The PDK used here is ASAP7 with modified .lib files: the timing, capacitance and power values were changed, while the .lef, .gds and wire RC files are unchanged. All results below are for the modified .lib, and differ from what the original PDK gives.

**config.mk**
```make
export PLATFORM = asap7
export DESIGN_NAME = phase_shift_gen
export DESIGN_NICKNAME = d
export VERILOG_FILES = /design/src/rtl/phase_shift_gen.sv
export SDC_FILE = /design/constraint.sdc
export NUM_CORES = 1
export LEC_CHECK = 0
export BUFFER_PORTS_ARGS = -buffer_cell BUFx2_ASAP7_75t_R
export CAP_MARGIN = 20
export CORE_ASPECT_RATIO = 2
export CORE_MARGIN = 1
export CORE_UTILIZATION = 25
export CORNER = TC
export CTS_CLUSTER_SIZE = 12
export DETAILED_ROUTE_END_ITERATION = 8
export HOLD_SLACK_MARGIN = 10.0
export PLACE_DENSITY = 0.45
export SYNTH_ARGS = -nofsm -noshare
export SYNTH_HDL_FRONTEND = slang
export SYNTH_SLANG_ARGS = --single-unit
export TC_NLDM_LIB_FILES = /design/modified/asap7sc7p5t_AO_RVT_TT_nldm_211120.lib /design/modified/asap7sc7p5t_INVBUF_RVT_TT_nldm_220122.lib /design/modified/asap7sc7p5t_OA_RVT_TT_nldm_211120.lib /design/modified/asap7sc7p5t_SIMPLE_RVT_TT_nldm_211120.lib /design/modified/asap7sc7p5t_SEQ_RVT_TT_nldm_220123.lib
```
**constraint.sdc**
```tcl
# times in ps, capacitances in fF
create_clock -name clk -period 590 [get_ports clk]
set_clock_uncertainty 10 [all_clocks]
set_input_delay 29.5 -clock clk [delete_from_list [all_inputs] [get_ports clk]]
set_output_delay 29.5 -clock clk [all_outputs]
set_load 0.5 [all_outputs]
```
**src/rtl/phase_shift_gen.sv**
```systemverilog
`default_nettype none
// ============================================================================
// Module   : phase_shift_gen
// Brief    : Pair of square waves (period 2H) with out_b delayed P cycles from
//            out_a; double-buffered config applied at idle or at period wrap.
// Revision : 1.0 - initial release
// ============================================================================
module phase_shift_gen #(
    parameter int CNT_W = 24
) (
    input  logic             clk,
    input  logic             rst_n,
    input  logic             en,
    input  logic             cfg_valid,
    output logic             cfg_ready,
    input  logic [CNT_W-1:0] cfg_half,
    input  logic [CNT_W-1:0] cfg_phase,
    output logic             cfg_err,
    output logic             out_a,
    output logic             out_b,
    output logic             lead,
    output logic             period_stb
);

    localparam logic [CNT_W:0] c_one = {{CNT_W{1'b0}}, 1'b1};

    typedef enum logic [0:0] {
        S_IDLE = 1'b0,
        S_RUN  = 1'b1
    } state_t;

    state_t           r_state;
    state_t           w_state_nxt;
    logic [CNT_W:0]   r_cnt;
    logic [CNT_W:0]   w_cnt_nxt;
    logic             r_out_a;
    logic             r_out_b;
    logic             r_stb;
    logic             w_out_a_nxt;
    logic             w_out_b_nxt;
    logic             w_stb_nxt;
    logic             w_load;

    logic [CNT_W-1:0] r_act_h;
    logic [CNT_W-1:0] r_act_p;
    logic [CNT_W-1:0] r_pend_h;
    logic [CNT_W-1:0] r_pend_p;
    logic             r_pend_v;
    logic             r_cfg_err;
    logic             r_lead;

    logic             w_accept;
    logic             w_cfg_ok;
    logic [CNT_W:0]   w_cfg_two_h;
    logic [CNT_W:0]   w_act_h_x;
    logic [CNT_W:0]   w_act_p_x;
    logic [CNT_W:0]   w_two_h;
    logic             w_last;
    logic [CNT_W:0]   w_pos;

    assign w_accept    = cfg_valid & ~r_pend_v;
    assign w_cfg_two_h = {cfg_half, 1'b0};
    // Top bit of H set means 2H does not fit in CNT_W bits.
    assign w_cfg_ok    = (cfg_half != '0) && !cfg_half[CNT_W-1]
                         && ({1'b0, cfg_phase} < w_cfg_two_h);

    assign w_act_h_x = {1'b0, r_act_h};
    assign w_act_p_x = {1'b0, r_act_p};
    assign w_two_h   = {r_act_h, 1'b0};
    assign w_last    = (r_cnt == (w_two_h - c_one));
    // Position of cnt within out_b's own period, i.e. (cnt - P) mod 2H.
    assign w_pos     = (r_cnt >= w_act_p_x) ? (r_cnt - w_act_p_x)
                                            : (r_cnt + w_two_h - w_act_p_x);

    always_ff @(posedge clk or negedge rst_n) begin
        if (!rst_n) begin
            r_state <= S_IDLE;
            r_cnt   <= '0;
            r_out_a <= 1'b0;
            r_out_b <= 1'b0;
            r_stb   <= 1'b0;
        end else begin
            r_state <= w_state_nxt;
            r_cnt   <= w_cnt_nxt;
            r_out_a <= w_out_a_nxt;
            r_out_b <= w_out_b_nxt;
            r_stb   <= w_stb_nxt;
        end
    end

    always_comb begin
        w_state_nxt = r_state;
        w_cnt_nxt   = '0;
        w_out_a_nxt = 1'b0;
        w_out_b_nxt = 1'b0;
        w_stb_nxt   = 1'b0;
        w_load      = 1'b0;
        case (r_state)
            S_IDLE: begin
                w_load = r_pend_v;
                if (en && (r_act_h != '0)) begin
                    w_state_nxt = S_RUN;
                end
            end
            S_RUN: begin
                if (!en) begin
                    w_state_nxt = S_IDLE;
                end else begin
                    w_out_a_nxt = (r_cnt < w_act_h_x);
                    w_out_b_nxt = (w_pos < w_act_h_x);
                    if (w_last) begin
                        w_stb_nxt = 1'b1;
                        w_load    = r_pend_v;
                    end else begin
                        w_cnt_nxt = r_cnt + c_one;
                    end
                end
            end
            default: w_state_nxt = S_IDLE;
        endcase
    end

    // A load and an accept can never coincide: load needs pend_v=1, accept needs 0.
    always_ff @(posedge clk or negedge rst_n) begin
        if (!rst_n) begin
            r_act_h   <= '0;
            r_act_p   <= '0;
            r_pend_h  <= '0;
            r_pend_p  <= '0;
            r_pend_v  <= 1'b0;
            r_cfg_err <= 1'b0;
            r_lead    <= 1'b0;
        end else begin
            r_cfg_err <= w_accept & ~w_cfg_ok;
            if (w_load) begin
                r_act_h  <= r_pend_h;
                r_act_p  <= r_pend_p;
                r_lead   <= (r_pend_p < r_pend_h);
                r_pend_v <= 1'b0;
            end else if (w_accept && w_cfg_ok) begin
                r_pend_h <= cfg_half;
                r_pend_p <= cfg_phase;
                r_pend_v <= 1'b1;
            end
        end
    end

    assign cfg_ready  = ~r_pend_v;
    assign cfg_err    = r_cfg_err;
    assign out_a      = r_out_a;
    assign out_b      = r_out_b;
    assign lead       = r_lead;
    assign period_stb = r_stb;

endmodule
`default_nettype wire

```
**asap7_excerpts/config.mk**
```make
# Excerpt of asap7/config.mk
# The design's config.mk overrides what is set with ?=.
export DONT_USE_CELLS          = *x1p*_ASAP7* *xp*_ASAP7*
export DONT_USE_CELLS          += SDF* ICG*
export MIN_ROUTING_LAYER       ?= M2
export MIN_CLK_ROUTING_LAYER   ?= M4
export MAX_ROUTING_LAYER       ?= M7
```
**asap7_excerpts/tech.lef**
```lef
# Excerpt of asap7/lef/asap7_tech_1x_201209.lef
LAYER M2
  TYPE ROUTING ;
  DIRECTION HORIZONTAL ;
  WIDTH 0.018 ;
  PITCH 0.045 0.036 ;
END M2
LAYER M3
  TYPE ROUTING ;
  DIRECTION VERTICAL ;
  PITCH 0.036 ;
  WIDTH 0.018 ;
END M3
LAYER M4
  TYPE ROUTING ;
  DIRECTION HORIZONTAL ;
  PITCH 0.048 ;
  WIDTH 0.024 ;
END M4
LAYER M5
  TYPE ROUTING ;
  DIRECTION VERTICAL ;
  PITCH 0.048 ;
  WIDTH 0.024 ;
END M5
LAYER M6
  TYPE ROUTING ;
  DIRECTION HORIZONTAL ;
  PITCH 0.064 ;
  WIDTH 0.032 ;
END M6
LAYER M7
  TYPE ROUTING ;
  DIRECTION VERTICAL ;
  PITCH 0.064 ;
  WIDTH 0.032 ;
  TYPE ROUTING ;
  DIRECTION VERTICAL ;
END M7
# Excerpt of asap7/lef/asap7sc7p5t_28_R_1x_220121a.lef
SITE asap7sc7p5t
  CLASS CORE ;
  SIZE 0.054 BY 0.270 ;
END asap7sc7p5t
```
**asap7_excerpts/setRC.tcl**
```tcl
# Excerpt of asap7/setRC.tcl
# kohm/um and fF/um, for estimates until the routed wires are extracted.
set_layer_rc -layer M2 -resistance 4.62311E-02 -capacitance 1.84542E-01
set_layer_rc -layer M3 -resistance 3.63251E-02 -capacitance 1.53955E-01
set_layer_rc -layer M4 -resistance 2.03083E-02 -capacitance 1.89434E-01
set_layer_rc -layer M5 -resistance 1.93005E-02 -capacitance 1.71593E-01
set_layer_rc -layer M6 -resistance 1.18619E-02 -capacitance 1.76146E-01
set_layer_rc -layer M7 -resistance 1.25311E-02 -capacitance 1.47030E-01
set_wire_rc -signal -resistance 3.23151E-02 -capacitance 1.73323E-01
set_wire_rc -clock -resistance 5.13971E-02 -capacitance 1.44549E-01
```
**asap7_excerpts/modified/cells.lib**
```liberty
/* modified .lib: these are not the original PDK's values */
/* An excerpt, not the whole library; the values are the modified ones that the flow read. It holds,
   for a selection of cell families, the type with the most instances after synthesis of run 1. Some
   cells of the worst setup path after layout of run 1 are included. Delay tables are given for some
   arcs of that path, cut to the rows and columns near its slews and loads. Where several tables fit
   an arc's edges, the slowest sets its delay; tables that set no delay on this path are left out.
   Further tables are examples, with their first few index points only. All files have the units and
   conditions of the first. Other cells, attributes and tables are omitted. */
/* /design/modified/asap7sc7p5t_AO_RVT_TT_nldm_211120.lib (modified) */
library (asap7sc7p5t_AO_RVT_TT_nldm_211120) {
  delay_model : table_lookup;
  capacitive_load_unit (1,ff);
  leakage_power_unit : "1pW";
  time_unit : "1ps";
  voltage_unit : "1V";
  input_threshold_pct_fall : 50;
  input_threshold_pct_rise : 50;
  nom_voltage : 0.7;
  output_threshold_pct_fall : 50;
  output_threshold_pct_rise : 50;
  slew_lower_threshold_pct_fall : 10;
  slew_lower_threshold_pct_rise : 10;
  slew_upper_threshold_pct_fall : 90;
  slew_upper_threshold_pct_rise : 90;
  lu_table_template (delay_template_7x7_x1) {
    variable_1 : input_net_transition;
    variable_2 : total_output_net_capacitance;
  }
  cell (AO21x1_ASAP7_75t_R) {
    area : 0.08748;
    leakage_power () {
      value : 188.066;
    }
    pin (Y) {
      direction : output;
      function : "(A1 * A2) + (B)";
      timing () {
        related_pin : "A1";
        timing_sense : positive_unate;
        timing_type : combinational;
        cell_rise (delay_template_7x7_x1) {
          index_1 ("5, 10, 20");
          index_2 ("0.72, 1.44");
          values ( \
            "14.6408, 17.5144", \
            "15.6136, 18.4858", \
            "17.4006, 20.2759" \
          );
        }
      }
    }
    pin (A1) {
      direction : input;
      capacitance : 0.494862;
      rise_capacitance : 0.494862;
      fall_capacitance : 0.487256;
    }
    pin (A2) {
      direction : input;
      capacitance : 0.507318;
      rise_capacitance : 0.507318;
      fall_capacitance : 0.506953;
    }
    pin (B) {
      direction : input;
      capacitance : 0.507956;
      rise_capacitance : 0.502414;
      fall_capacitance : 0.507956;
    }
  }
}
/* /design/modified/asap7sc7p5t_INVBUF_RVT_TT_nldm_220122.lib (modified) */
library (asap7sc7p5t_INVBUF_RVT_TT_nldm_211120) {
  lu_table_template (delay_template_7x7_x1) {
    variable_1 : input_net_transition;
    variable_2 : total_output_net_capacitance;
  }
  cell (BUFx2_ASAP7_75t_R) {
    area : 0.0729;
    leakage_power () {
      value : 207.368;
    }
    pin (Y) {
      direction : output;
      function : "A";
    }
    pin (A) {
      direction : input;
      capacitance : 0.571679;
      rise_capacitance : 0.571679;
      fall_capacitance : 0.571626;
    }
  }
  cell (BUFx6f_ASAP7_75t_R) {
    area : 0.1458;
    pin (Y) {
      direction : output;
      function : "A";
      timing () {
        related_pin : "A";
        timing_sense : positive_unate;
        timing_type : combinational;
        cell_fall (delay_template_7x7_x1) {
          index_1 ("40, 80, 160");
          index_2 ("11.52, 23.04");
          values ( \
            "31.8259, 38.2484", \
            "40.066, 46.6548", \
            "51.3921, 58.2793" \
          );
        }
      }
    }
    pin (A) {
      direction : input;
      capacitance : 1.28707;
      rise_capacitance : 1.28581;
      fall_capacitance : 1.28707;
    }
  }
  cell (INVx1_ASAP7_75t_R) {
    area : 0.04374;
    leakage_power () {
      value : 86.97;
    }
    pin (Y) {
      direction : output;
      function : "!A";
      timing () {
        related_pin : "A";
        timing_sense : negative_unate;
        timing_type : combinational;
        cell_rise (delay_template_7x7_x1) {
          index_1 ("5, 10, 20");
          index_2 ("0.72, 1.44, 2.88");
          values ( \
            "8.56487, 12.2032, 19.3136", \
            "10.7872, 14.4037, 21.468", \
            "14.3756, 18.9331, 26.2441" \
          );
        }
      }
    }
    pin (A) {
      direction : input;
      capacitance : 0.570334;
      rise_capacitance : 0.570334;
      fall_capacitance : 0.570075;
    }
  }
}
/* /design/modified/asap7sc7p5t_OA_RVT_TT_nldm_211120.lib (modified) */
library (asap7sc7p5t_OA_RVT_TT_nldm_211120) {
  lu_table_template (delay_template_7x7_x1) {
    variable_1 : input_net_transition;
    variable_2 : total_output_net_capacitance;
  }
  power_lut_template (power_template_7x7_x1) {
    variable_1 : input_transition_time;
    variable_2 : total_output_net_capacitance;
  }
  cell (OA21x2_ASAP7_75t_R) {
    area : 0.10206;
    leakage_power () {
      value : 248.951;
    }
    pin (Y) {
      direction : output;
      function : "(A1 * B) + (A2 * B)";
      timing () {
        related_pin : "B";
        timing_sense : positive_unate;
        timing_type : combinational;
        when : "(A1 * !A2)";
        cell_rise (delay_template_7x7_x1) {
          index_1 ("20, 40");
          index_2 ("1.44, 2.88");
          values ( \
            "23.7185, 27.1683", \
            "27.5375, 31.0293" \
          );
        }
      }
      internal_power () {
        related_pin : "B";
        when : "(!A1 * A2)";
        rise_power (power_template_7x7_x1) {
          index_1 ("5, 10, 20");
          index_2 ("1.44, 2.88, 5.76");
          values ( \
            "0.159618, 0.167331, 0.175157", \
            "0.156215, 0.163696, 0.171722", \
            "0.152369, 0.155833, 0.16455" \
          );
        }
      }
    }
    pin (A1) {
      direction : input;
      capacitance : 0.599059;
      rise_capacitance : 0.590917;
      fall_capacitance : 0.599059;
    }
    pin (A2) {
      direction : input;
      capacitance : 0.631682;
      rise_capacitance : 0.630638;
      fall_capacitance : 0.631682;
    }
    pin (B) {
      direction : input;
      capacitance : 0.618466;
      rise_capacitance : 0.618466;
      fall_capacitance : 0.61032;
    }
  }
}
/* /design/modified/asap7sc7p5t_SIMPLE_RVT_TT_nldm_211120.lib (modified) */
library (asap7sc7p5t_SIMPLE_RVT_TT_nldm_211120) {
  lu_table_template (delay_template_7x7_x1) {
    variable_1 : input_net_transition;
    variable_2 : total_output_net_capacitance;
  }
  power_lut_template (power_template_7x7_x1) {
    variable_1 : input_transition_time;
    variable_2 : total_output_net_capacitance;
  }
  cell (AND2x2_ASAP7_75t_R) {
    area : 0.08748;
    leakage_power () {
      value : 263.623;
    }
    pin (Y) {
      direction : output;
      function : "(A * B)";
    }
    pin (A) {
      direction : input;
      capacitance : 0.531659;
      rise_capacitance : 0.531659;
      fall_capacitance : 0.517113;
    }
    pin (B) {
      direction : input;
      capacitance : 0.578954;
      rise_capacitance : 0.578627;
      fall_capacitance : 0.578954;
    }
  }
  cell (AND4x1_ASAP7_75t_R) {
    area : 0.10206;
    pin (Y) {
      direction : output;
      function : "(A * B * C * D)";
      timing () {
        related_pin : "D";
        timing_sense : positive_unate;
        timing_type : combinational;
        cell_fall (delay_template_7x7_x1) {
          index_1 ("10, 20");
          index_2 ("1.44, 2.88");
          values ( \
            "26.0464, 32.3586", \
            "30.6526, 36.9733" \
          );
        }
      }
    }
    pin (A) {
      direction : input;
      capacitance : 0.654082;
      rise_capacitance : 0.652809;
      fall_capacitance : 0.654082;
    }
    pin (B) {
      direction : input;
      capacitance : 0.607773;
      rise_capacitance : 0.607773;
      fall_capacitance : 0.595286;
    }
    pin (C) {
      direction : input;
      capacitance : 0.604234;
      rise_capacitance : 0.604234;
      fall_capacitance : 0.589699;
    }
    pin (D) {
      direction : input;
      capacitance : 0.624557;
      rise_capacitance : 0.624557;
      fall_capacitance : 0.610282;
    }
  }
  cell (MAJx2_ASAP7_75t_R) {
    area : 0.13122;
    leakage_power () {
      value : 245.801;
    }
    pin (Y) {
      direction : output;
      function : "(A * B) + (A * C) + (B * C)";
      timing () {
        related_pin : "A";
        timing_sense : positive_unate;
        timing_type : combinational;
        cell_rise (delay_template_7x7_x1) {
          index_1 ("5, 10");
          index_2 ("1.44, 2.88, 5.76");
          values ( \
            "16.791, 19.7705, 24.8295", \
            "17.934, 20.9076, 25.9663" \
          );
        }
      }
    }
    pin (A) {
      direction : input;
      capacitance : 0.621523;
      rise_capacitance : 0.621144;
      fall_capacitance : 0.621523;
    }
    pin (B) {
      direction : input;
      capacitance : 1.17282;
      rise_capacitance : 1.16352;
      fall_capacitance : 1.17282;
    }
    pin (C) {
      direction : input;
      capacitance : 0.99737;
      rise_capacitance : 0.99737;
      fall_capacitance : 0.996505;
    }
  }
  cell (NAND2x1_ASAP7_75t_R) {
    area : 0.08748;
    leakage_power () {
      value : 95.7973;
    }
    pin (Y) {
      direction : output;
      function : "(!A) + (!B)";
      timing () {
        related_pin : "B";
        timing_sense : negative_unate;
        timing_type : combinational;
        cell_rise (delay_template_7x7_x1) {
          index_1 ("10, 20");
          index_2 ("0.72, 1.44");
          values ( \
            "9.45066, 12.2468", \
            "12.3768, 15.6053" \
          );
        }
      }
    }
    pin (A) {
      direction : input;
      capacitance : 0.970379;
      rise_capacitance : 0.970379;
      fall_capacitance : 0.934892;
    }
    pin (B) {
      direction : input;
      capacitance : 0.970524;
      rise_capacitance : 0.969066;
      fall_capacitance : 0.970524;
    }
  }
  cell (NOR2x1_ASAP7_75t_R) {
    area : 0.08748;
    leakage_power () {
      value : 94.3722;
    }
    pin (Y) {
      direction : output;
      function : "(!A * !B)";
    }
    pin (A) {
      direction : input;
      capacitance : 0.911238;
      rise_capacitance : 0.877006;
      fall_capacitance : 0.911238;
    }
    pin (B) {
      direction : input;
      capacitance : 0.925634;
      rise_capacitance : 0.925634;
      fall_capacitance : 0.923386;
    }
  }
  cell (NOR2x2_ASAP7_75t_R) {
    area : 0.1458;
    pin (Y) {
      direction : output;
      function : "(!A * !B)";
      timing () {
        related_pin : "B";
        timing_sense : negative_unate;
        timing_type : combinational;
        cell_fall (delay_template_7x7_x1) {
          index_1 ("20, 40, 80");
          index_2 ("1.44, 2.88, 5.76");
          values ( \
            "14.2826, 18.0834, 24.2201", \
            "18.6559, 23.8872, 31.8748", \
            "24.631, 31.6346, 42.6934" \
          );
        }
      }
    }
    pin (A) {
      direction : input;
      capacitance : 1.75702;
      rise_capacitance : 1.695;
      fall_capacitance : 1.75702;
    }
    pin (B) {
      direction : input;
      capacitance : 1.86626;
      rise_capacitance : 1.86626;
      fall_capacitance : 1.8596;
    }
  }
  cell (OR3x1_ASAP7_75t_R) {
    area : 0.08748;
    leakage_power () {
      value : 97.7986;
    }
    pin (Y) {
      direction : output;
      function : "(A) + (B) + (C)";
    }
    pin (A) {
      direction : input;
      capacitance : 0.692066;
      rise_capacitance : 0.692066;
      fall_capacitance : 0.689612;
    }
    pin (B) {
      direction : input;
      capacitance : 0.647083;
      rise_capacitance : 0.633839;
      fall_capacitance : 0.647083;
    }
    pin (C) {
      direction : input;
      capacitance : 0.647417;
      rise_capacitance : 0.632938;
      fall_capacitance : 0.647417;
    }
  }
  cell (OR5x1_ASAP7_75t_R) {
    area : 0.11664;
    pin (Y) {
      direction : output;
      function : "(A) + (B) + (C) + (D) + (E)";
      timing () {
        related_pin : "B";
        timing_sense : positive_unate;
        timing_type : combinational;
        cell_rise (delay_template_7x7_x1) {
          index_1 ("10, 20");
          index_2 ("0.72, 1.44, 2.88");
          values ( \
            "13.1845, 15.4046, 19.5115", \
            "15.5407, 17.7474, 21.8439" \
          );
        }
      }
    }
    pin (A) {
      direction : input;
      capacitance : 0.604493;
      rise_capacitance : 0.604493;
      fall_capacitance : 0.602897;
    }
    pin (B) {
      direction : input;
      capacitance : 0.54951;
      rise_capacitance : 0.536043;
      fall_capacitance : 0.54951;
    }
    pin (C) {
      direction : input;
      capacitance : 0.547567;
      rise_capacitance : 0.533713;
      fall_capacitance : 0.547567;
    }
    pin (D) {
      direction : input;
      capacitance : 0.548304;
      rise_capacitance : 0.534738;
      fall_capacitance : 0.548304;
    }
    pin (E) {
      direction : input;
      capacitance : 0.591954;
      rise_capacitance : 0.577406;
      fall_capacitance : 0.591954;
    }
  }
  cell (TIEHIx1_ASAP7_75t_R) {
    area : 0.04374;
    leakage_power () {
      value : 1.78874;
    }
    pin (H) {
      direction : output;
      function : "1";
    }
  }
  cell (XNOR2x2_ASAP7_75t_R) {
    area : 0.16038;
    leakage_power () {
      value : 359.536;
    }
    pin (Y) {
      direction : output;
      function : "(A * B) + (!A * !B)";
      timing () {
        related_pin : "A";
        timing_sense : negative_unate;
        timing_type : combinational;
        when : "!B";
        cell_fall (delay_template_7x7_x1) {
          index_1 ("5, 10, 20");
          index_2 ("1.44, 2.88, 5.76");
          values ( \
            "36.121, 40.0072, 46.3448", \
            "37.9134, 41.7986, 48.1353", \
            "41.2369, 45.1057, 51.4486" \
          );
        }
      }
      internal_power () {
        related_pin : "B";
        when : "!A";
        rise_power (power_template_7x7_x1) {
          index_1 ("5, 10");
          index_2 ("1.44, 2.88");
          values ( \
            "0.401547, 0.407974", \
            "0.3983, 0.404461" \
          );
        }
      }
    }
    pin (A) {
      direction : input;
      capacitance : 1.15746;
      rise_capacitance : 1.15239;
      fall_capacitance : 1.15746;
    }
    pin (B) {
      direction : input;
      capacitance : 1.11901;
      rise_capacitance : 1.11901;
      fall_capacitance : 0.994566;
    }
  }
}
/* /design/modified/asap7sc7p5t_SEQ_RVT_TT_nldm_220123.lib (modified) */
library (asap7sc7p5t_SEQ_RVT_TT_nldm_220123) {
  lu_table_template (delay_template_7x7) {
    variable_1 : input_net_transition;
    variable_2 : total_output_net_capacitance;
  }
  power_lut_template (passive_power_template_7x1) {
    variable_1 : input_transition_time;
  }
  cell (DFFASRHQNx1_ASAP7_75t_R) {
    area : 0.37908;
    leakage_power () {
      value : 337.609;
    }
    pin (QN) {
      direction : output;
      function : "IQN";
      timing () {
        related_pin : "CLK";
        timing_sense : non_unate;
        timing_type : rising_edge;
        cell_rise (delay_template_7x7) {
          index_1 ("5, 10, 20, 40");
          index_2 ("1.44, 2.88, 5.76");
          values ( \
            "62.1199, 71.5018, 87.0196", \
            "64.0152, 73.4034, 88.9222", \
            "67.7251, 77.1033, 92.6167", \
            "73.8447, 83.2348, 98.7526" \
          );
        }
      }
    }
    pin (CLK) {
      direction : input;
      capacitance : 0.560108;
      rise_capacitance : 0.560108;
      fall_capacitance : 0.557926;
      internal_power () {
        when : "(!D * !RESETN * !SETN * !QN)";
        rise_power (passive_power_template_7x1) {
          index_1 ("5, 10, 20");
          values ( \
            "0.245653, 0.242979, 0.23849" \
          );
        }
      }
    }
    pin (D) {
      direction : input;
      capacitance : 0.679632;
      rise_capacitance : 0.679632;
      fall_capacitance : 0.676094;
    }
    pin (RESETN) {
      direction : input;
      capacitance : 0.895146;
      rise_capacitance : 0.895146;
      fall_capacitance : 0.892162;
    }
    pin (SETN) {
      direction : input;
      capacitance : 1.30613;
      rise_capacitance : 1.30346;
      fall_capacitance : 1.30613;
    }
    ff (IQN,IQNN) {
      clear : "!SETN";
      clocked_on : "CLK";
      next_state : "!D";
      preset : "!RESETN";
    }
  }
}
```
# results with the modified .lib
Use of the excerpt's cells after synthesis of run 1 --
Instances and area:
- INVx1 | number 145, total area 6.342 um^2
- DFFASRHQNx1 | number 128, total area 48.522 um^2
- OA21x2 | number 111, total area 11.329 um^2
- NAND2x1 | number 109, total area 9.535 um^2
- XNOR2x2 | number 96, total area 15.396 um^2
- AND2x2 | number 90, total area 7.873 um^2
- MAJx2 | number 64, total area 8.398 um^2
- AO21x1 | number 60, total area 5.249 um^2
- OR3x1 | number 59, total area 5.161 um^2
- BUFx2 | number 58, total area 4.228 um^2
- AND4x1 | number 17, total area 1.735 um^2
- NOR2x1 | number 17, total area 1.487 um^2
- OR5x1 | number 3, total area 0.350 um^2
- BUFx6f | number 2, total area 0.292 um^2
- NOR2x2 | number 1, total area 0.146 um^2
- TIEHIx1 | number 1, total area 0.044 um^2
- types not in the excerpt (29) | number 378, total area 50.257 um^2
- total | number 1339, total area 176.345 um^2

Cell delays on the worst setup path of the routed design of run 1 --
Extracted parasitics: loads include the wires, and delays are computed at the effective capacitance, not at the whole load.
Launch: kind reg2reg, launch clock arrival 83.7 ps
Arc by arc:
- DFFASRHQNx1 | timing arc CLK to QN, transitions rise to rise, input wire delay 0.0 ps, input transition 14.8 ps, load capacitance 1.51 fF, arc delay 66.2 ps
- BUFx3 | timing arc A to Y, transitions rise to rise, input wire delay 0.1 ps, input transition 29.6 ps, load capacitance 1.13 fF, arc delay 21.3 ps
- AND5x2 | timing arc E to Y, transitions rise to rise, input wire delay 0.1 ps, input transition 8.1 ps, load capacitance 4.66 fF, arc delay 60.3 ps
- AND5x2 | timing arc A to Y, transitions rise to rise, input wire delay 1.3 ps, input transition 40.3 ps, load capacitance 3.64 fF, arc delay 56.7 ps
- BUFx3 | timing arc A to Y, transitions rise to rise, input wire delay 0.7 ps, input transition 33.7 ps, load capacitance 4.00 fF, arc delay 26.2 ps
- BUFx6f | timing arc A to Y, transitions rise to rise, input wire delay 1.1 ps, input transition 16.7 ps, load capacitance 2.11 fF, arc delay 17.0 ps
- BUFx3 | timing arc A to Y, transitions rise to rise, input wire delay 0.7 ps, input transition 7.6 ps, load capacitance 2.31 fF, arc delay 16.8 ps
- XNOR2x2 | timing arc A to Y, transitions rise to fall, input wire delay 0.1 ps, input transition 10.7 ps, load capacitance 1.04 fF, arc delay 37.0 ps
- OA211x2 | timing arc C to Y, transitions fall to fall, input wire delay 0.1 ps, input transition 11.2 ps, load capacitance 1.64 fF, arc delay 37.2 ps
- AND4x1 | timing arc D to Y, transitions fall to fall, input wire delay 0.3 ps, input transition 15.2 ps, load capacitance 2.01 fF, arc delay 30.7 ps
- NAND2x1 | timing arc A to Y, transitions fall to rise, input wire delay 0.5 ps, input transition 22.3 ps, load capacitance 0.86 fF, arc delay 15.8 ps
- OR5x1 | timing arc B to Y, transitions rise to rise, input wire delay 0.1 ps, input transition 15.8 ps, load capacitance 1.53 fF, arc delay 16.9 ps
- OA21x2 | timing arc A1 to Y, transitions rise to rise, input wire delay 0.2 ps, input transition 12.7 ps, load capacitance 4.15 fF, arc delay 27.6 ps
- NOR2x2 | timing arc B to Y, transitions rise to fall, input wire delay 1.0 ps, input transition 23.7 ps, load capacitance 2.21 fF, arc delay 17.2 ps
- BUFx6f | timing arc A to Y, transitions fall to fall, input wire delay 0.1 ps, input transition 47.1 ps, load capacitance 11.53 fF, arc delay 32.2 ps
- BUFx12f | timing arc A to Y, transitions fall to fall, input wire delay 2.6 ps, input transition 20.7 ps, load capacitance 9.72 fF, arc delay 20.5 ps
- BUFx12f | timing arc A to Y, transitions fall to fall, input wire delay 5.0 ps, input transition 19.7 ps, load capacitance 8.94 fF, arc delay 21.2 ps
- NAND2x1 | timing arc B to Y, transitions fall to rise, input wire delay 1.2 ps, input transition 11.5 ps, load capacitance 0.73 fF, arc delay 9.9 ps
- OA21x2 | timing arc B to Y, transitions rise to rise, input wire delay 0.1 ps, input transition 21.2 ps, load capacitance 0.76 fF, arc delay 22.3 ps
At the end point: arrival time 652.2 ps, data required time 646.6 ps, slack -5.6 ps

# results with the modified .lib
==> results of run 1 <==
-- cell usage in the layout (no fill, tap or decap), drive strengths merged, types with 57 or more instances in the layout --
cell type	Yosys	routed
AND3	59	59
AO21	60	60
XOR2	57	57
DFFASRHQN	128	128
TIEHI	1	128
MAJ	64	64
BUF	68	468
INV	145	154
AND2	99	99
XNOR2	97	97
NAND2	109	109
OA21	111	111
OR3	59	59
-- how the worst max path moves through the flow --
stage                                          to  slack, ps  cells past startpoint
after floorplan           r_act_h[18]$_DFFE_PN0P_         -9                     16
after global placement            out_b$_DFF_PN0_        -19                     16
after detailed placement          out_b$_DFF_PN0_        -21                     16
after CTS                  r_act_h[2]$_DFFE_PN0P_        -14                     16
after global routing       r_act_h[2]$_DFFE_PN0P_        -17                     17
final                      r_act_h[1]$_DFFE_PN0P_         -6                     18
-- area by class of cell --
cell class                      instances  area share
Multi-Input combinational cell        997       0.506
Inverter                              145      0.0279
Tap cell                              276      0.0347
Timing Repair Buffer                  451       0.163
Clock inverter                         15      0.0119
Tie cell                              128      0.0241
Sequential cell                       128       0.209
Clock buffer                           17      0.0229
-- through the flow --
step	power, mW	area [um2]	util	hold slack (ps)	instances
finish	3.78	232	0.332	24.9	2157
global route	3.91	232	0.332	19.4	2157
CTS	3.77	231	0.331	10.3	2148
detailed placement	3.06	203	0.291	29.2	1876
global placement	3.05	203	0.291	28.8	1876
floorplan	2.55	182	-	-3.78	1466
-- layer usage --
| metal | wire [um] | part of all wire | vias up |
|---|---|---|---|
| M4 | 157 | 0.032 | 57 |
| M7 | 3 | 0.00062 | - |
| M3 | 2930 | 0.61 | 417 |
| M6 | 0 | 0 | 2 |
| M2 | 1620 | 0.33 | 7986 |
| M1 | - | - | 5467 |
| M5 | 124 | 0.026 | 4 |
-- timing repair --
item,in CTS,in global routing
pin swaps,40,21
cloned,4,0
setup buffers,35,9
hold buffers,201,1
endpoints found under the setup margin,68,68
endpoints found under the hold margin,154,1
resized for setup,29,11
-- power groups by stage --
stage | clock network [mW] | logic (mW) | registers, mW
finish | 0.465 | 2.83 | 0.477
global route | 0.481 | 2.94 | 0.486
CTS | 0.474 | 2.82 | 0.477
detailed placement | 0 | 2.58 | 0.480
global placement | 0 | 2.57 | 0.479
floorplan | 0 | 2.07 | 0.483
-- registers in the layout (all words and copies together) (netlist names) --
signal      flops
r_pend_p       24
cfg_err         1
r_pend_h       24
lead            1
r_act_p        24
out_b           1
r_cnt          25
r_act_h        24
r_pend_v        1
out_a           1
r_state         1
period_stb      1
-- Yosys cell counts, types with 2 or more instances --
master       count  area share
AO21x1          60       0.030
OA222x2          2      0.0020
AO211x2          3      0.0040
NAND3x1          4      0.0036
NOR3x1           2      0.0018
AND3x1          58       0.029
OR3x1           59       0.029
OA21x2         111       0.064
OR5x1            3      0.0020
OR4x1            7      0.0041
AOI211x1         8      0.0079
AOI22x1          8      0.0066
FAx1            25       0.029
AND5x1           5      0.0033
AND4x1          17      0.0098
AO221x1         14       0.012
OA22x2           9      0.0074
XOR2x2          57       0.052
OA211x2         44       0.029
XNOR2x2         96       0.087
INVx1          145       0.036
BUFx6f           2      0.0017
BUFx3            8      0.0040
NOR2x1          17      0.0084
AO32x1           9      0.0060
NAND2x1        109       0.054
AOI221x1         3      0.0035
OR2x2           29       0.014
OAI21x1         11      0.0073
AO22x1          23       0.017
AND2x4           9      0.0074
MAJx2           64       0.048
DFFASRHQNx1    128        0.28
AND5x2           3      0.0050
BUFx2           58       0.024
AND2x2          90       0.045
OA31x2           6      0.0074
AOI21x1         26       0.017
-- cells by family (layout without fill, tap and decap cells) --
group / count (synthesis) / count (layout) / synth area share
AO/OA/AOI/OAI: 340 / 340 / 0.224
XOR/XNOR: 154 / 154 / 0.140
adder cells (fa/ha/maj): 89 / 89 / 0.0766
buffers and inverters: 213 / 628 / 0.0656
flip-flops: 128 / 128 / 0.275
other: 1 / 128 / 0.000248
AND/OR/NAND/NOR: 414 / 414 / 0.219
-- critical path, delay by kind of cell (launching register included) --
family | cells | cell delay (ps)
xor gates and xnor gates | 1 | 37
AOI/OAI and AO/OA | 3 | 87
buffers and inverters | 7 | 155
DFF | 1 | 66
and+or+nand+nor | 7 | 208
==> reports/qor.json, run 1 <==
{
  "avgSynthCellArea_um2": 0.132,
  "antenna_violating_nets_post_route": 0,
  "end_kind": "register",
  "worst_path_largest_cell_delay_ps": 66,
  "critPathMostFrequentCell": "BUFx3",
  "grt_pass1_wl_um": 7350,
  "leakage_nw": 282,
  "rows": 138,
  "number_of_fill_cells_in_the_layout": 3367,
  "diodes": 0,
  "hold_path_end": "r_pend_h[7]$_DFFE_PN0P_",
  "drc_viols": 0,
  "crit_type": "register to register",
  "tritoncts": "built",
  "ys_dominant_reg_cell": "DFFASRHQNx1",
  "gp_congestion": 0.604,
  "vias_per_cell": 6.46,
  "synthesis.instances": 1339,
  "numPortBuffers": 57,
  "maxClockFrequency_ghz": 1.68,
  "die_area_um2": 822,
  "irDropWorstVdd_mv": 5.29,
  "cap_viol_max_count": 0,
  "unrepaired_setup_endpoints_after_global_routing": "yes",
  "number_of_buffers_created_by_cts": 17,
  "powerDensity_nw_per_um2": 16300,
  "floorplan.core_area_um2": 698,
  "p_switching_mw": 1.40,
  "mappedNetlistArea_um2": 176,
  "clock_sinks": 128,
  "chipHeight_um": 39.6,
  "grt.overflow.total": 0,
  "worst_skew_pair.late_latency_ps": 84,
  "clock_power_share": 0.123,
  "area_taken_by_flip_flops_and_latches_um2": 48.5,
  "dp.final_hpwl_um": 3910,
  "postSynth.asyncResetShare": 1.00,
  "timing.hold.worst_path_depth": 6,
  "cts-htree-levels": 4,
  "ios": 58,
  "grt_max_degree": 61,
  "max_slew.worst_pin.slew_ps": 193,
  "part_of_the_total_power_dissipated_in_sequential_elements": 0.126,
  "number_of_drc_markers_after_the_initial_detailed_route_iteration": 294,
  "finalSetupViolCount": 6,
  "use_m4": 0.00938,
  "crit_path_start": "r_act_h[0]$_DFFE_PN0P_",
  "floorplan.die.width_um": 20.8,
  "avgRoutedWirePerCell_um": 2.24,
  "setup_slack_ps": -5.65,
  "synth.ff_latch_count": 128,
  "critical_path_peak_fanout": 8,
  "slew_violations": 0,
  "path_clk_slew_ps": 15,
  "hold_path.startpoint": "cfg_half[7]",
  "critical_path.cell_chain": "BUFx3 > AND5x2 > AND5x2 > BUFx3 > BUFx6f > BUFx3 > XNOR2x2 > OA211x2 > AND4x1 > NAND2x1 > OR5x1 > OA21x2 > NOR2x2 > BUFx6f > BUFx12f > BUFx12f > NAND2x1 > OA21x2",
  "yosysUniqueCellTypes": 45,
  "multi_input_combinational_cell_area_um2": 117,
  "hold_violations": 0,
  "vias": 13900,
  "final_layout_size_suffix_gt1_frac": 0.549,
  "detailedRoute.firstPassIterationCount": 4,
  "internal_power_mw": 2.38,
  "yosys_warnings": 1,
  "switching_share": 0.370,
  "reg2reg_from": "r_act_h[0]$_DFFE_PN0P_",
  "layout-area-overhead-vs-synth_pct": 31.5,
  "finalNetCount": 1945,
  "reg2reg_slack_ps": -6,
  "clk_path_buf_depth": 2,
  "clock-root-buffer": "BUFx8",
  "max_slew_margin": 0.397,
  "setup_slack_at_placement_ps": -21.5,
  "min_period_over_period": 1.01,
  "grt_busiest_layer": "M3",
  "setup_tns_ps": -26.8,
  "floorplan.initialDensity": 0.253,
  "cpMaxStageDelayCell": "DFFASRHQNx1",
  "seq_area_frac_synth": 0.275,
  "grt_util_m3": 0.183,
  "worstHoldPathType": "input port to register",
  "critPathRequiredTime_ps": 647,
  "outcome": "complete, but fails checks",
  "comb_power_share": 0.750,
  "r2r_end": "r_act_h[1]$_DFFE_PN0P_",
  "worst-r2r-cell-count": 18,
  "m2_usage": 0.131,
  "final.min_clock_period_ps": 596,
  "first_global_vias": 13500,
  "routed_wl_um": 4840,
  "kind_of_start_point_of_the_critical_path": "register",
  "cp_data_arrival_time_ps": 652,
  "violations": "negative setup slack",
  "grt_usage": 0.0723
}
(Power assumes the default switching activity.)
==> run 2: changes to the inputs <==
--- a/config.mk
+++ b/config.mk
@@ -14,7 +14,7 @@
 export CTS_CLUSTER_SIZE = 12
 export DETAILED_ROUTE_END_ITERATION = 8
 export HOLD_SLACK_MARGIN = 10.0
-export PLACE_DENSITY = 0.45
+export PLACE_DENSITY_LB_ADDON = 0.08
 export SYNTH_ARGS = -nofsm -noshare
 export SYNTH_HDL_FRONTEND = slang
 export SYNTH_SLANG_ARGS = --single-unit
# results with the modified .lib
==> run 2 against run 1 <==
Against the previous run: the run now ends clean; sequential power hardly changed; maximum frequency is 1.2% higher; register-to-register slack better by 7 ps; total power is 1.8% lower; die area stayed put; non-clock buffer count stayed put; sequential share of layout area is 0.14 points higher; count of clock-buffer cells in the layout stayed put; sequential cell count stayed put; routed wire length is 16% higher; critical path type unchanged; largest power group unchanged; highest routed layer is now M5.
==> reports/qor.json, run 2 (synthesis gave the netlist of run 1 again) <==
{
  "clk_path_buf_depth": 2,
  "slew_violations": 0,
  "final.min_clock_period_ps": 589,
  "critPathMostFrequentCell": "OA211x2",
  "post_layout_nonfiller_instances": 2156,
  "floorplan.initialDensity": 0.253,
  "finalNetCount": 1945,
  "crit_type": "register to register",
  "critical_path_peak_fanout": 5,
  "rows": 138,
  "drc_viols": 0,
  "largest_register_by_flop_count": "r_cnt",
  "number_of_drc_markers_after_the_initial_detailed_route_iteration": 241,
  "clock_sinks": 128,
  "chipHeight_um": 39.6,
  "critical_path.cell_chain": "INVx2 > FAx1 > XOR2x2 > AND4x1 > OA211x2 > OR2x2 > XNOR2x2 > OA211x2 > AO21x1 > XNOR2x2 > OA211x2 > AO21x1 > AND5x1 > AOI211x1 > OA21x2",
  "max_slew_margin": 0.443,
  "area_taken_by_flip_flops_and_latches_um2": 48.5,
  "detailedRoute.firstPassIterationCount": 4,
  "outcome": "finished, final reports clean",
  "clock-root-buffer": "BUFx8",
  "final_common_cell": "BUFx2",
  "unrepaired_setup_endpoints_after_global_routing": "yes",
  "grt_usage": 0.0834,
  "antenna_violating_nets_post_route": 0,
  "vias": 14100,
  "numPortBuffers": 57,
  "worstHoldPathType": "input port to register",
  "leakage_nw": 278,
  "final_layout_size_suffix_gt1_frac": 0.542,
  "hold_violations": 0,
  "design_area_um2": 230,
  "cap_viol_max_count": 0,
  "end_kind": "register",
  "placedInstanceArea_um2": 203,
  "grt.overflow.total": 0,
  "avgRoutedWirePerCell_um": 2.61,
  "gp_congestion": 0.567,
  "path_clk_slew_ps": 13,
  "tritoncts": "built",
  "floorplan.die.width_um": 20.8,
  "grt_pass1_wl_um": 8110,
  "first_global_vias": 13400,
  "kind_of_start_point_of_the_critical_path": "register",
  "routed_wl_um": 5620,
  "diodes": 0,
  "die_area_um2": 822,
  "powerDensity_nw_per_um2": 16100,
  "dp.final_hpwl_um": 4550,
  "maxClockFrequency_ghz": 1.70,
  "multi_input_combinational_cell_area_um2": 117,
  "finalSetupViolCount": 0,
  "critPathRequiredTime_ps": 649,
  "highest_count_cells_in_the_layout_ignoring_fill_and_taps": "BUFx2, BUFx3, INVx1, DFFASRHQNx1, TIEHIx1",
  "dp.cells": 1875,
  "cpMaxStageDelayCell": "DFFASRHQNx1",
  "floorplan.core_area_um2": 698,
  "number_of_buffers_created_by_cts": 17,
  "layout-area-overhead-vs-synth_pct": 30.7,
  "grt_max_degree": 97,
  "flip_flop_count_of_the_largest_register_after_layout": 25,
  "worst_skew_pair.late_latency_ps": 88,
  "cp_data_arrival_time_ps": 648,
  "number_of_fill_cells_in_the_layout": 3413,
  "worst_path_largest_cell_delay_ps": 68,
  "vias_per_cell": 6.56,
  "min_period_over_period": 0.998,
  "irDropWorstVdd_mv": 6.18,
  "ios": 58,
  "max_slew.worst_pin.slew_ps": 178,
  "cts-htree-levels": 4
}
## run 2: cell count changes in the layout (fill, tap and decap cells not counted), sizes merged
cell	change
CKINVDC	-2
INV	+1
## run 2: metrics by stage
stage	total power, mW	setup slack [ps]	hold WS [ps]	utilization	TNS (ps)
finish	3.71	1.15	23.3	0.330	0
global placement	3.05	-7.08	41.4	0.290	-7.08
global route	3.85	-14.5	18.0	0.330	-168
floorplan	2.55	-9.25	-3.78	-	-311
CTS	3.67	-13.3	10.4	0.327	-311
detailed placement	3.05	-9.92	41.6	0.290	-19.6
## run 2: area by class of cell
cell class / count / share of cell area
Multi-Input combinational cell: 997 / 0.508
Sequential cell: 128 / 0.211
Timing Repair Buffer: 451 / 0.162
Tap cell: 276 / 0.0349
Inverter: 145 / 0.0280
Tie cell: 128 / 0.0243
Clock buffer: 17 / 0.0230
Clock inverter: 14 / 0.00930
## run 2: path summary, 6_finish.rpt
path	slack [ps]	start	endpoint	depth (start not counted)
worst max-delay path	1	r_act_p[7]$_DFFE_PN0P_	out_b$_DFF_PN0_	15
worst max register to register	1	r_act_p[7]$_DFFE_PN0P_	out_b$_DFF_PN0_	15
min in group asynchronous	30	rst_n	r_pend_h[14]$_DFFE_PN0P_	6
worst min register to register	59	lead$_DFFE_PN0P_	lead$_DFFE_PN0P_	1
max in group asynchronous	469	rst_n	r_pend_p[12]$_DFFE_PN0P_	6
worst min-delay path	23	cfg_half[12]	r_pend_h[12]$_DFFE_PN0P_	6
## run 2: power breakdown
group,switching (mW),internal [mW],leakage [nW]
logic,1.13,1.65,236
registers,0.115,0.359,26.9
clock network,0.155,0.305,15.6
total,1.40,2.31,278
## run 2: what timing repair did
action,in CTS,in global routing
cloned,2,0
setup buffers,16,17
endpoints found under the hold margin,109,0
pin swaps,26,28
hold buffers,215,0
setup endpoints to repair,44,49
## run 2: critical path, delay by kind of cell (launching register included)
kind	cells	cell delay, ps
AND/OR/NAND/NOR	3	107
buffers and inverters	1	24
XOR/XNOR	3	123
adder cells (fa/ha/maj)	1	68
AO/OA/AOI/OAI	7	175
flip-flops	1	68
## run 2: per-layer routing
layer	GRT usage	vias up	routed length, um
M3	0.216	363	3470
M7	0	-	0
M6	0	0	0
M4	0.0124	54	142
M1	-	5468	-
M5	0.0199	0	134
M2	0.147	8250	1870
